### src/rtl/typhoon_pkg.sv
// Shared types and widths for the tile scheduler and its offset walker.
package typhoon_pkg;
  localparam int OFFSET_W = 10;

  typedef enum logic [2:0] {IDLE, ISSUE, BUSY, RELEASE, DRAIN} raster_state_t;
  typedef enum logic {WB_IDLE, WB_ACTIVE} wb_state_t;
endpackage

### src/rtl/tile_walker.sv
// Screen-order tile origin counters: clear to (0,0), step one tile right,
// wrapping to the next tile row at the right screen edge.
module tile_walker
  import typhoon_pkg::*;
#(
  parameter int tileDim = 8,
  parameter int screenW = 640,
  parameter int screenH = 480
) (
  input  logic                clk,
  input  logic                rst_n,
  input  logic                clear,
  input  logic                step,
  output logic [OFFSET_W-1:0] x,
  output logic [OFFSET_W-1:0] y,
  output logic                last
);
  localparam logic [OFFSET_W-1:0] STEP   = OFFSET_W'(tileDim);
  localparam logic [OFFSET_W-1:0] WIDTH  = OFFSET_W'(screenW);
  localparam logic [OFFSET_W-1:0] LAST_X = OFFSET_W'(screenW - tileDim);
  localparam logic [OFFSET_W-1:0] LAST_Y = OFFSET_W'(screenH - tileDim);

  logic [OFFSET_W-1:0] x_nxt;

  assign x_nxt = x + STEP;
  assign last  = (x == LAST_X) && (y == LAST_Y);

  always_ff @(posedge clk or negedge rst_n) begin
    if (!rst_n) begin
      x <= '0;
      y <= '0;
    end else if (clear) begin
      x <= '0;
      y <= '0;
    end else if (step) begin
      if (x_nxt == WIDTH) begin
        x <= '0;
        y <= y + STEP;
      end else begin
        x <= x_nxt;
      end
    end
  end
endmodule

### src/rtl/tile_scheduler.sv
// Frame sequencer: issues tiles to the rasterizer over two ping-pong color
// buffers and drains each filled buffer to writeback in raster order.
module tile_scheduler
  import typhoon_pkg::*;
#(
  parameter int tileDim = 8,
  parameter int screenW = 640,
  parameter int screenH = 480
) (
  input  logic                BOARD_CLK,
  input  logic                BOARD_RESET_N,
  input  logic                startFrame,
  output logic                frameDone,
  output logic                startRasterizing,
  input  logic                doneRasterizing,
  output logic                rasterTileID,
  output logic [OFFSET_W-1:0] rasterxOffset,
  output logic [OFFSET_W-1:0] rasteryOffset,
  output logic                writebackStart,
  input  logic                writebackDone,
  output logic                writebackTileID,
  output logic [OFFSET_W-1:0] writebackxOffset,
  output logic [OFFSET_W-1:0] writebackyOffset,
  output logic                busy
);
  raster_state_t             state;
  wb_state_t                 wb_state;
  logic [1:0]                buf_full;
  logic [1:0][OFFSET_W-1:0]  buf_x;
  logic [1:0][OFFSET_W-1:0]  buf_y;
  logic                      wb_next;
  logic                      walk_clear, walk_step, last_tile;
  logic                      buf_set, buf_clr;

  assign walk_clear = (state == IDLE) && startFrame;
  assign walk_step  = (state == RELEASE) && !doneRasterizing && !last_tile;
  assign buf_set    = (state == BUSY) && doneRasterizing;
  assign buf_clr    = (wb_state == WB_ACTIVE) && writebackDone;

  tile_walker #(.tileDim(tileDim), .screenW(screenW), .screenH(screenH)) u_walker (
    .clk   (BOARD_CLK),
    .rst_n (BOARD_RESET_N),
    .clear (walk_clear),
    .step  (walk_step),
    .x     (rasterxOffset),
    .y     (rasteryOffset),
    .last  (last_tile)
  );

  always_ff @(posedge BOARD_CLK or negedge BOARD_RESET_N) begin
    if (!BOARD_RESET_N) begin
      state            <= IDLE;
      startRasterizing <= 1'b0;
      rasterTileID     <= 1'b0;
      frameDone        <= 1'b0;
      busy             <= 1'b0;
    end else begin
      frameDone <= 1'b0;
      case (state)
        IDLE: if (startFrame) begin
          rasterTileID <= 1'b0;
          busy         <= 1'b1;
          state        <= ISSUE;
        end
        ISSUE: if (!buf_full[rasterTileID] && !doneRasterizing) begin
          startRasterizing <= 1'b1;
          state            <= BUSY;
        end
        BUSY: if (doneRasterizing) begin
          startRasterizing <= 1'b0;
          state            <= RELEASE;
        end
        RELEASE: if (!doneRasterizing) begin
          if (last_tile) state <= DRAIN;
          else begin
            rasterTileID <= ~rasterTileID;
            state        <= ISSUE;
          end
        end
        DRAIN: if (buf_full == 2'b00 && !writebackStart) begin
          frameDone <= 1'b1;
          busy      <= 1'b0;
          state     <= IDLE;
        end
        default: state <= IDLE;
      endcase
    end
  end

  // Raster sets and writeback clears always target different buffers.
  always_ff @(posedge BOARD_CLK or negedge BOARD_RESET_N) begin
    if (!BOARD_RESET_N) begin
      buf_full <= '0;
      buf_x    <= '0;
      buf_y    <= '0;
    end else begin
      if (buf_set) begin
        buf_full[rasterTileID] <= 1'b1;
        buf_x[rasterTileID]    <= rasterxOffset;
        buf_y[rasterTileID]    <= rasteryOffset;
      end
      if (buf_clr) buf_full[wb_next] <= 1'b0;
    end
  end

  always_ff @(posedge BOARD_CLK or negedge BOARD_RESET_N) begin
    if (!BOARD_RESET_N) begin
      wb_state         <= WB_IDLE;
      writebackStart   <= 1'b0;
      writebackTileID  <= 1'b0;
      writebackxOffset <= '0;
      writebackyOffset <= '0;
      wb_next          <= 1'b0;
    end else begin
      case (wb_state)
        WB_IDLE: if (buf_full[wb_next]) begin
          writebackTileID  <= wb_next;
          writebackxOffset <= buf_x[wb_next];
          writebackyOffset <= buf_y[wb_next];
          writebackStart   <= 1'b1;
          wb_state         <= WB_ACTIVE;
        end else if (walk_clear) begin
          wb_next <= 1'b0;
        end
        WB_ACTIVE: if (writebackDone) begin
          writebackStart <= 1'b0;
          wb_next        <= ~wb_next;
          wb_state       <= WB_IDLE;
        end
        default: wb_state <= WB_IDLE;
      endcase
    end
  end
endmodule

### config.mk
export PLATFORM = ihp-sg13g2
export DESIGN_NAME = tile_scheduler
export DESIGN_NICKNAME = d
export VERILOG_FILES = /design/src/rtl/typhoon_pkg.sv /design/src/rtl/tile_walker.sv /design/src/rtl/tile_scheduler.sv
export SDC_FILE = /design/constraint.sdc
export NUM_CORES = 1
export LEC_CHECK = 0
export ABC_CLOCK_PERIOD_IN_PS = 2900
export BUFFER_PORTS_ARGS = -buffer_cell sg13g2_buf_2
export CORE_ASPECT_RATIO = 1.4
export CORE_MARGIN = 20
export CORE_UTILIZATION = 50
export DETAILED_ROUTE_END_ITERATION = 8
export PLACE_DENSITY = 0.73
export SYNTH_ARGS = -nofsm -noshare
export SYNTH_HDL_FRONTEND = slang
export SYNTH_SLANG_ARGS = --single-unit
### constraint.sdc
create_clock -name BOARD_CLK -period 2.9 [get_ports BOARD_CLK]
set_input_delay 0.145 -clock BOARD_CLK [delete_from_list [all_inputs] [get_ports BOARD_CLK]]
set_output_delay 0.145 -clock BOARD_CLK [all_outputs]
set_load 0.01 [all_outputs]
==> results of run 1 <==
[power groups by stage]
stage	Combinational [mW]	Clock (mW)	Sequential, mW
final	0.401	0.686	1.51
after detailed placement	0.400	0	1.53
after global placement	0.389	0	1.53
after CTS	0.404	0.698	1.51
after floorplan	0.321	0	1.51
after global routing	0.451	0.736	1.53
[metrics by stage]
step	cells	utilization	area, um2	hold slack [ps]	power, mW
finish	387	0.588	6720	33.5	2.60
global route	387	0.588	6720	23.9	2.71
CTS	387	0.588	6720	18.3	2.62
detailed placement	358	0.547	6250	275	1.93
global placement	358	0.547	6250	271	1.91
floorplan	318	-	5980	242	1.83
[layout make-up]
class,instances,area (um2),area share
clock buffer,17,392,0.0583
multi-input combinational,200,2180,0.324
inverter,9,49.0,0.00729
tie,12,87.1,0.0130
clock inverter,11,59.9,0.00891
timing repair buffer,69,579,0.0861
sequential,69,3380,0.503
[registers in the layout, summed over array words and instances, names as in the netlist, 2 cells and up]
| signal | flops |
|---|---|
| buf_x | 14 |
| buf_y | 14 |
| u_walker.x | 7 |
| u_walker.y | 7 |
| writebackxOffset | 7 |
| writebackyOffset | 7 |
| state | 3 |
| buf_full | 2 |
[critical path, cell delays in order (launching register included)]
cell,delay [ps]
dfrbpq_1,280
nand4_1,310
nor4_2,220
a21oi_2,110
buf_1,150
and3_1,130
mux2_1,130
[logic make-up (layout without fill, tap and decap cells)]
kind of cell    Yosys count  count (layout)  share of synthesized area
simple gates            108             108                      0.168
flops                    69              69                      0.573
compound gates           53              53                     0.0845
buf+inv                  37             106                     0.0578
mux                      32              32                     0.0990
xor+xnor                  7               7                     0.0172
other cells               1              12                    0.00123
[layer usage]
layer,vias up,share of wire
Metal5,-,0
Metal4,0,0.037
Metal3,44,0.40
Metal2,977,0.56
Metal1,1230,-
[how the worst max path moves through the flow]
stage / start / to / slack, ps / cells after the start
after floorplan: u_walker.x[3] / u_walker.y[8] / 1730 / 5
after global placement: doneRasterizing / buf_y[5] / 1530 / 6
after detailed placement: u_walker.x[3] / u_walker.x[6] / 1470 / 6
after CTS: u_walker.x[3] / u_walker.x[6] / 1460 / 6
after global routing: u_walker.x[3] / u_walker.x[6] / 1350 / 6
final: u_walker.x[3] / u_walker.x[6] / 1470 / 6
[what timing repair did]
action                                 4_1_cts  5_1_grt
endpoints found under the hold margin        1        0
hold buffers                                 1        0
setup buffers                                0        0
[cells in the mapped netlist (2+ instances only)]
cell type	number	share of area
a21oi_1	20	0.031
nor2_1	15	0.018
or2_1	2	0.0031
nor4_2	2	0.0074
inv_1	9	0.0083
buf_8	5	0.020
nor2_2	2	0.0037
mux2_2	2	0.0068
xor2_1	5	0.012
a21o_1	3	0.0065
nand4_1	7	0.013
buf_1	19	0.023
nor3_1	3	0.0046
nor3_2	2	0.0055
nand2b_1	6	0.0092
mux2_1	30	0.092
nand3b_1	5	0.011
and2_1	6	0.0092
dfrbpq_1	69	0.57
and3_1	2	0.0043
o21ai_1	28	0.043
buf_2	4	0.0061
nand2_1	29	0.036
xnor2_1	2	0.0049
nor2b_1	18	0.028
nand3_1	6	0.0092
or3_1	2	0.0043
==> reports/metrics.csv, run 1 <==
stage,metric,value,unit
run_status,outcome,finished with violations,
run_status,violations,max-fanout violations,
route,metal2Wirelength,5120,um
pwr,p_leak,333,nW
route,drc_errors,0,
clock_tree,ctsResizeCount,0,
timing,max_freq,698,MHz
clock_tree,clock_sinks,69,
timing,drv_fanout,1,
placed_design,gp_congestion,0.499,
floorplan,die_w,132,um
logic_synthesis,seq_area_frac_synth,0.573,
worst_setup_path,cp_data_required_time,3110,ps
global_route,grt-ovfl-total,0,
timing,slew_headroom,0.852,
pwr,p_int,2.04,mW
logic_synthesis,synth.distinct_cells,31,
global_route,grt_pass1_wl,14800,um
global_route,track_usage,0.0609,
min_path,hp-class,input port to flop,
clock_tree,ctsLongestPathBuffers,2,
min_path,hp-start,writebackDone,
cells_and_area,mostFrequentLayoutCell,dfrbpq_1,
clock_tree,clk_pin_slew,30,ps
route,drt_iter0_drc,115,
cells_and_area,diodes,0,
clock_tree,cts_root_buf,buf_4,
global_route,top_usage_layer,Metal2,
global_route,grtUsagemetal3,0.0828,
job,max_cap_violations,0,
logic_synthesis,netlist_area,5900,um2
pwr,p_switching,558,uW
pwr,sw_frac_of_total,0.215,
pwr,worst_ir_drop_vdd,2.29,mV
placed_design,place_hpwl,7080,um
clock_tree,cts_made_buffers,17,
timing,worst_slew_pin_slew,370,ps
timing,slew_viol_final,0,
route,routedWlPerCell,23.5,um
timing,clock_skew,6.07,ps
route,routed-wl-metal3,3620,um
pwr,p_seq_frac,0.582,
timing,rsz0062_at_grt,no,
cells_and_area,final_cell_mix,"69 x dfrbpq_1, 38 x buf_2, 30 x mux2_1, 30 x buf_1, 29 x nand2_1",
worst_setup_path,crit_path_start_kind,flop,
worst_setup_path,r2r-start,u_walker.x[3],
worst_setup_path,reg2reg_depth,6,
worst_setup_path,critical_path_arrival,1650,ps
cells_and_area,n_fill_cell,601,
global_route,grt_max_degree,17,
pwr,pwr-share-clk,0.264,
min_path,hold_end,wb_state,
route,metal4WireLength,336,um
route,totalWireLength,9080,um
floorplan,fp.dieArea,22200,um2
cells_and_area,layout-drive-gt1-share,0.165,
floorplan,ios,51,
worst_setup_path,r2r-end,u_walker.x[6],
global_route,antenna_found_initial,0,
pwr,pwr-share-comb,0.154,
placed_design,dp_slack,1470,ps
timing,finalHoldViolCount,0,
worst_setup_path,cp-end-kind,flop,
worst_setup_path,crit_fanout,8,
logic_synthesis,synth_ff_type,dfrbpq_1,
timing,setup_tns,0,ps
placed_design,io_buffer_count,38,
logic_synthesis,yosys_warnings,1,
worst_setup_path,crit_type,flop to flop,
timing,fin_ws,1470,ps
floorplan,core_area,11400,um2
min_path,whs_path_depth,3,
global_route,use_metal2,0.171,
worst_setup_path,ff2ff_setup_slack,1470,ps
floorplan,rows,33,
logic_synthesis,ys_ff_latch,69,
route,viasPerCell,5.82,
pwr,power-per-cell-area,387,nW/um2
global_route,grtUsagemetal4,0.00191,
cells_and_area,final_nets,383,
logic_synthesis,avgSynthCellArea,19.2,um2
floorplan,start_util,0.516,
timing,finalCriticalPeriod,1430,ps
floorplan,n_tap_cell,0,
cells_and_area,area_growth,13.9,%
timing,setup_violations,0,
route,dr_total_vias,2251,
global_route,grt_pass1_vias,2300,
clock_tree,clk_latency,330,ps
route,drt_first_pass_iters,6,
clock_tree,cts_max_level,4,
route,ant_nets,0,
logic_synthesis,postSynthCellCount,307,
clock_tree,cts_tree,done,
timing,min_period_over_period,0.494,
floorplan,die_h,169,um
Power figures use the tool's default switching activity.
==> inputs of run 2 (changes only) <==
- ABC_CLOCK_PERIOD_IN_PS: 2900 -> 1500
- clock period: 2.9 -> 1.5 ns (I/O delays scaled with it)
==> run 2 against run 1 <==
Compared with the run above: the flow still finishes with violations (max-fanout violations); non-clock buffer count increased by 4; routed wire length up 1.9%; sequential power up 94%; register-to-register slack lost 1200 ps; hold slack worse by 7.2 ps; largest cell class unchanged; maximum frequency is 12% higher; sequential share of layout area fell by 0.43 points; die area unchanged; via count grew 2.2%; largest power group unchanged.
==> reports/metrics.csv, run 2 (same netlist as run 1, synthesis figures left out) <==
stage,metric,value,unit
run_status,outcome,finished with violations,
run_status,violations,max-fanout violations,
floorplan,die_w,132,um
placed_design,place_hpwl,7080,um
worst_setup_path,crit_start,u_walker.x[4],
floorplan,ios,51,
worst_setup_path,crit_fanout,8,
cells_and_area,design_area,6780,um2
worst_setup_path,r2r-start,u_walker.x[4],
route,dr_total_vias,2301,
pwr,pwr-share-clk,0.263,
timing,finalHoldViolCount,0,
cells_and_area,final_util,0.593,
cells_and_area,largestRegisters,"buf_x: 14 flops, buf_y: 14 flops",
worst_setup_path,cp_data_required_time,1710,ps
floorplan,start_util,0.516,
floorplan,fp.dieArea,22200,um2
timing,whs,26.3,ps
timing,slew_headroom,0.873,
route,drc_errors,0,
placed_design,placed_area,6300,um2
clock_tree,ctsLongestPathBuffers,2,
clock_tree,clk_pin_slew,30,ps
timing,max_freq,785,MHz
placed_design,gp_congestion,0.498,
pwr,p_leak,325,nW
pwr,p_seq_frac,0.580,
placed_design,place_inst,361,
job,max_cap_violations,0,
clock_tree,cts_max_level,4,
min_path,hp-start,doneRasterizing,
clock_tree,cts_root_buf,buf_4,
pwr,p_switching,1.08,mW
timing,worst_slew_pin_slew,319,ps
timing,slew_viol_final,0,
timing,setup_violations,0,
clock_tree,clock_sinks,69,
cells_and_area,n_fill_cell,617,
route,routedWlPerCell,23.7,um
cells_and_area,diodes,0,
route,viasPerCell,5.88,
floorplan,rows,33,
placed_design,io_buffer_count,38,
cells_and_area,final_nets,387,
route,ant_nets,0,
global_route,grt_pass1_wl,15000,um
clock_tree,cts_made_buffers,17,
cells_and_area,mostFrequentLayoutCell,dfrbpq_1,
floorplan,die_h,169,um
global_route,track_usage,0.0614,
route,drt_iter0_drc,102,
timing,clock_skew,5.63,ps
timing,drv_fanout,1,
timing,min_period_over_period,0.850,
clock_tree,postCtsSetupBuffers,0,
pwr,power-per-cell-area,746,nW/um2
cells_and_area,area_growth,14.8,%
timing,rsz0062_at_grt,no,
global_route,antenna_found_initial,0,
worst_setup_path,crit_type,flop to flop,
cells_and_area,instances_no_fill,391,
worst_setup_path,critical_path_arrival,1480,ps
clock_tree,clk_latency,330,ps
pwr,worst_ir_drop_vdd,4.07,mV
floorplan,n_tap_cell,0,
route,totalWireLength,9250,um
pwr,p_int,3.97,mW
min_path,hp-class,input port to flop,
global_route,grt_max_degree,17,
worst_setup_path,crit_path_start_kind,flop,
route,drt_first_pass_iters,4,
timing,setup_tns,0,ps
timing,finalCriticalPeriod,1270,ps
pwr,pwr-share-comb,0.157,
floorplan,core_area,11400,um2
global_route,grt_pass1_vias,2340,
cells_and_area,layout-drive-gt1-share,0.171,
pwr,sw_frac_of_total,0.215,
clock_tree,cts_tree,done,
worst_setup_path,cp-end-kind,flop,
cells_and_area,final_cell_mix,"69 x dfrbpq_1, 40 x buf_2, 30 x mux2_1, 30 x buf_1, 29 x nand2_1",
global_route,grt-ovfl-total,0,
run 2: cell count changes in the layout (fill, tap and decap cells not counted):
cell,delta
dlygate4sd3_1,+1
buf_2,+2
buf_8,+1
run 2: final cells by class:
type	count	area [um2]	share of cell area
flip-flops and latches	69	3380	0.499
multi-input cells	200	2180	0.321
repair buffers	73	637	0.0939
clock buffers	17	392	0.0578
tie cells	12	87.1	0.0128
clock inverters	11	59.9	0.00883
inverters	9	49.0	0.00723
run 2: critical path, stage by stage (launching register included):
cell and delay (ps):
dfrbpq_1 260, nand4_1 250, nor4_2 210, a21oi_2 180, buf_1 120, xnor2_1 90, nor2_1 50
run 2: path summary, 6_finish.rpt:
check / slack, ps / depth (start not counted) / end
setup / recovery: 230 / 6 / u_walker.x[3]
min in group asynchronous: 350 / 2 / buf_full[0]
max in group asynchronous: 720 / 4 / u_walker.y[4]
hold / removal: 30 / 4 / startRasterizing
hold reg to reg: 280 / 2 / writebackyOffset[9]
setup reg to reg: 230 / 6 / u_walker.x[3]
run 2: repair_timing:
item                                    in CTS  in global routing
endpoints found under the hold margin        6                  0
hold buffers                                 2                  0
endpoints found under the setup margin       0                  0
resized for setup                            0                  0
run 2: metrics by stage:
step | power [mW] | setup WS (ps)
floorplan | 3.54 | 330
global placement | 3.73 | 281
detailed placement | 3.75 | 248
CTS | 5.08 | 213
global route | 5.29 | 113
finish | 5.05 | 225
run 2: power groups by stage:
stage	registers (mW)	logic [mW]	clock network, mW
2_1_floorplan	2.92	0.620	0
3_3_place_gp	2.95	0.784	0
3_5_place_dp	2.96	0.790	0
4_1_cts	2.93	0.797	1.35
5_1_grt	2.96	0.891	1.44
6_report	2.93	0.793	1.33
run 2: metal layers:
layer | wire (um) | global-route usage | part of all wire | up-vias
Metal4 | 164 | 0.00106 | 0.018 | 0
Metal5 | 0 | 0 | 0 | -
Metal3 | 3810 | 0.0883 | 0.41 | 30
Metal1 | - | - | - | 1239
Metal2 | 5280 | 0.167 | 0.57 | 1032
==> inputs of run 3 (changes only) <==
- ABC_CLOCK_PERIOD_IN_PS: 1500 -> 1050
- PLACE_DENSITY: 0.73 -> 0.76
- clock period: 1.5 -> 1.05 ns (I/O delays scaled with it)
==> run 3 against run 2 <==
Compared with the run above: the run ends with max-fanout violations, negative setup slack unresolved; cell count grew 11%; power grew 47%; cell area grew 7.3%; first-iteration DRC count shrank 12%; routed wire length grew 13%; core utilization grew 4.3 points; worst setup slack lost 350 ps.
==> reports/metrics.csv, run 3 (same netlist as run 1, synthesis figures left out) <==
stage,metric,value,unit
pwr,p_leak,306,nW
timing,clock_skew,4.35,ps
pwr,p_total,7.45,mW
worst_setup_path,path_buf_inv,3,
timing,finalCriticalPeriod,1180,ps
global_route,use_metal2,0.195,
floorplan,start_util,0.516,
route,routedWlPerCell,24.0,um
floorplan,rows,33,
timing,worst_slew_pin_slew,230,ps
worst_setup_path,crit_fanout,5,
floorplan,fp.dieArea,22200,um2
global_route,grtUsagemetal3,0.0923,
global_route,grt-ovfl-total,0,
timing,max_freq,850,MHz
worst_setup_path,cp_data_required_time,1250,ps
cells_and_area,mostFrequentLayoutCell,dfrbpq_1,
worst_setup_path,slowest_stage,dfrbpq_2,
timing,drv_fanout,1,
floorplan,ios,51,
timing,fin_ws,-127,ps
timing,setup_violations,17,
clock_tree,cts_root_buf,buf_4,
route,drt_first_pass_iters,4,
floorplan,die_w,132,um
clock_tree,ctsLongestPathBuffers,2,
pwr,sw_frac_of_total,0.220,
route,viasPerCell,5.67,
global_route,track_usage,0.0684,
global_route,top_usage_layer,Metal2,
global_route,grtUsagemetal4,0,
worst_setup_path,crit_path_start_kind,flop,
clock_tree,clk_pin_slew,40,ps
clock_tree,cts_tree,done,
pwr,p_int,5.81,mW
min_path,hp-class,input port to flop,
cells_and_area,final_cell_mix,"64 x dfrbpq_1, 60 x buf_1, 48 x buf_2",
pwr,p_switching,1.64,mW
job,max_cap_violations,0,
route,drc_errors,0,
timing,slew_headroom,0.908,
cells_and_area,area_growth,23.3,%
cells_and_area,layout-drive-gt1-share,0.218,
route,totalWireLength,10400,um
route,dr_total_vias,2466,
clock_tree,clock_sinks,69,
route,drt_iter0_drc,90,
global_route,grt_pass1_vias,2512,
timing,finalHoldViolCount,0,
worst_setup_path,crit_family,buffers and inverters,
worst_setup_path,critical_path_arrival,1370,ps
placed_design,placed_area,6580,um2
timing,slew_viol_final,0,
placed_design,gp_congestion,0.493,
worst_setup_path,cp-end-kind,flop,
cells_and_area,instances_no_fill,435,
placed_design,place_inst,396,
clock_tree,cts_made_buffers,17,
clock_tree,clk_latency,330,ps
floorplan,n_tap_cell,0,
worst_setup_path,path_cells,nand4_1 -> buf_2 -> buf_8 -> nor4_2 -> a21oi_2 -> buf_1 -> a21o_1 -> o21ai_1,
placed_design,place_hpwl,7960,um
run_status,outcome,finished with violations,
pwr,pwr-share-clk,0.264,
cells_and_area,final_nets,427,
cells_and_area,largestRegisters,"buf_x: 14 flops, buf_y: 14 flops",
cells_and_area,design_area,7280,um2
worst_setup_path,crit_type,flop to flop,
worst_setup_path,max_stage_delay,190,ps
pwr,worst_ir_drop_vdd,4.58,mV
floorplan,die_h,169,um
clock_tree,cts_max_level,4,
timing,rsz0062_at_grt,yes,
worst_setup_path,ff2ff_setup_slack,-130,ps
route,ant_nets,0,
global_route,grt_pass1_wl,16700,um
global_route,antenna_found_initial,0,
placed_design,dp_slack,-133,ps
cells_and_area,diodes,0,
pwr,pwr-share-comb,0.182,
pwr,p_seq_frac,0.554,
timing,min_period_over_period,1.12,
global_route,grt_max_degree,17,
placed_design,io_buffer_count,38,
run_status,violations,"max-fanout violations, negative setup slack",
pwr,power-per-cell-area,1020,nW/um2
floorplan,core_area,11400,um2
## run 3: changes by cell type in the layout (fill, tap and decap cells not counted), moves of 4 or more
cell and change:
buf_1 +30, buf_2 +8, dfrbpq_1 -5, dfrbpq_2 +5
nand2_1 -5, nand2_2 +5, buf_8 +4
## run 3: timing repair
| action | 4_1_cts | 5_1_grt |
|---|---|---|
| pin swaps | 7 | 3 |
| resized for setup | 12 | 7 |
| endpoints found under the hold margin | 2 | 0 |
| hold buffers | 2 | 0 |
| setup buffers | 5 | 0 |
| endpoints found under the setup margin | 33 | 43 |
## run 3: metal layers
| metal | wire (um) | part of all wire |
|---|---|---|
| Metal4 | 281 | 0.027 |
| Metal3 | 4030 | 0.39 |
| Metal5 | 0 | 0 |
| Metal2 | 6110 | 0.59 |
## run 3: cell type report
type / instances / area (um2)
clock inverters: 11 / 59.9
repair buffers: 113 / 1050
flip-flops and latches: 69 / 3390
inverters: 9 / 49.0
clock buffers: 21 / 421
multi-input cells: 200 / 2220
fillers: 571 / 4160
tie cells: 12 / 87.1
## run 3: path summary, 6_finish.rpt
check                                     from                   to  cells past startpoint
hold reg to reg            writebackxOffset[3]  writebackxOffset[3]                      2
min in group asynchronous        BOARD_RESET_N             wb_state                      2
setup / recovery                 u_walker.x[6]        u_walker.x[5]                      8
hold / removal                 doneRasterizing     startRasterizing                      5
setup reg to reg                 u_walker.x[6]        u_walker.x[5]                      8
max in group asynchronous        BOARD_RESET_N             buf_y[3]                      4
## run 3: through the flow
stage / setup TNS, ps / util / hold WS [ps]
finish: -1420 / 0.636 / 43.8
global route: -2360 / 0.636 / 48.0
global placement: -1070 / 0.576 / 272
detailed placement: -1600 / 0.576 / 275
floorplan: -223 / - / 150
CTS: -1270 / 0.632 / 53.5
## run 3: worst reg2reg max path, stage delays in order, from the launching register on
cell      delay, ps
dfrbpq_2        190
nand4_1         140
buf_2           120
buf_8            70
nor4_2          130
a21oi_2         120
buf_1           100
a21o_1          120
o21ai_1          50
## run 3: power by group through the flow
stage / clock network [mW] / registers (mW) / logic [mW]
2_1_floorplan: 0 / 4.18 / 0.897
3_3_place_gp: 0 / 4.15 / 1.26
3_5_place_dp: 0 / 4.16 / 1.30
4_1_cts: 1.99 / 4.13 / 1.33
5_1_grt: 2.11 / 4.15 / 1.50
6_report: 1.97 / 4.13 / 1.35
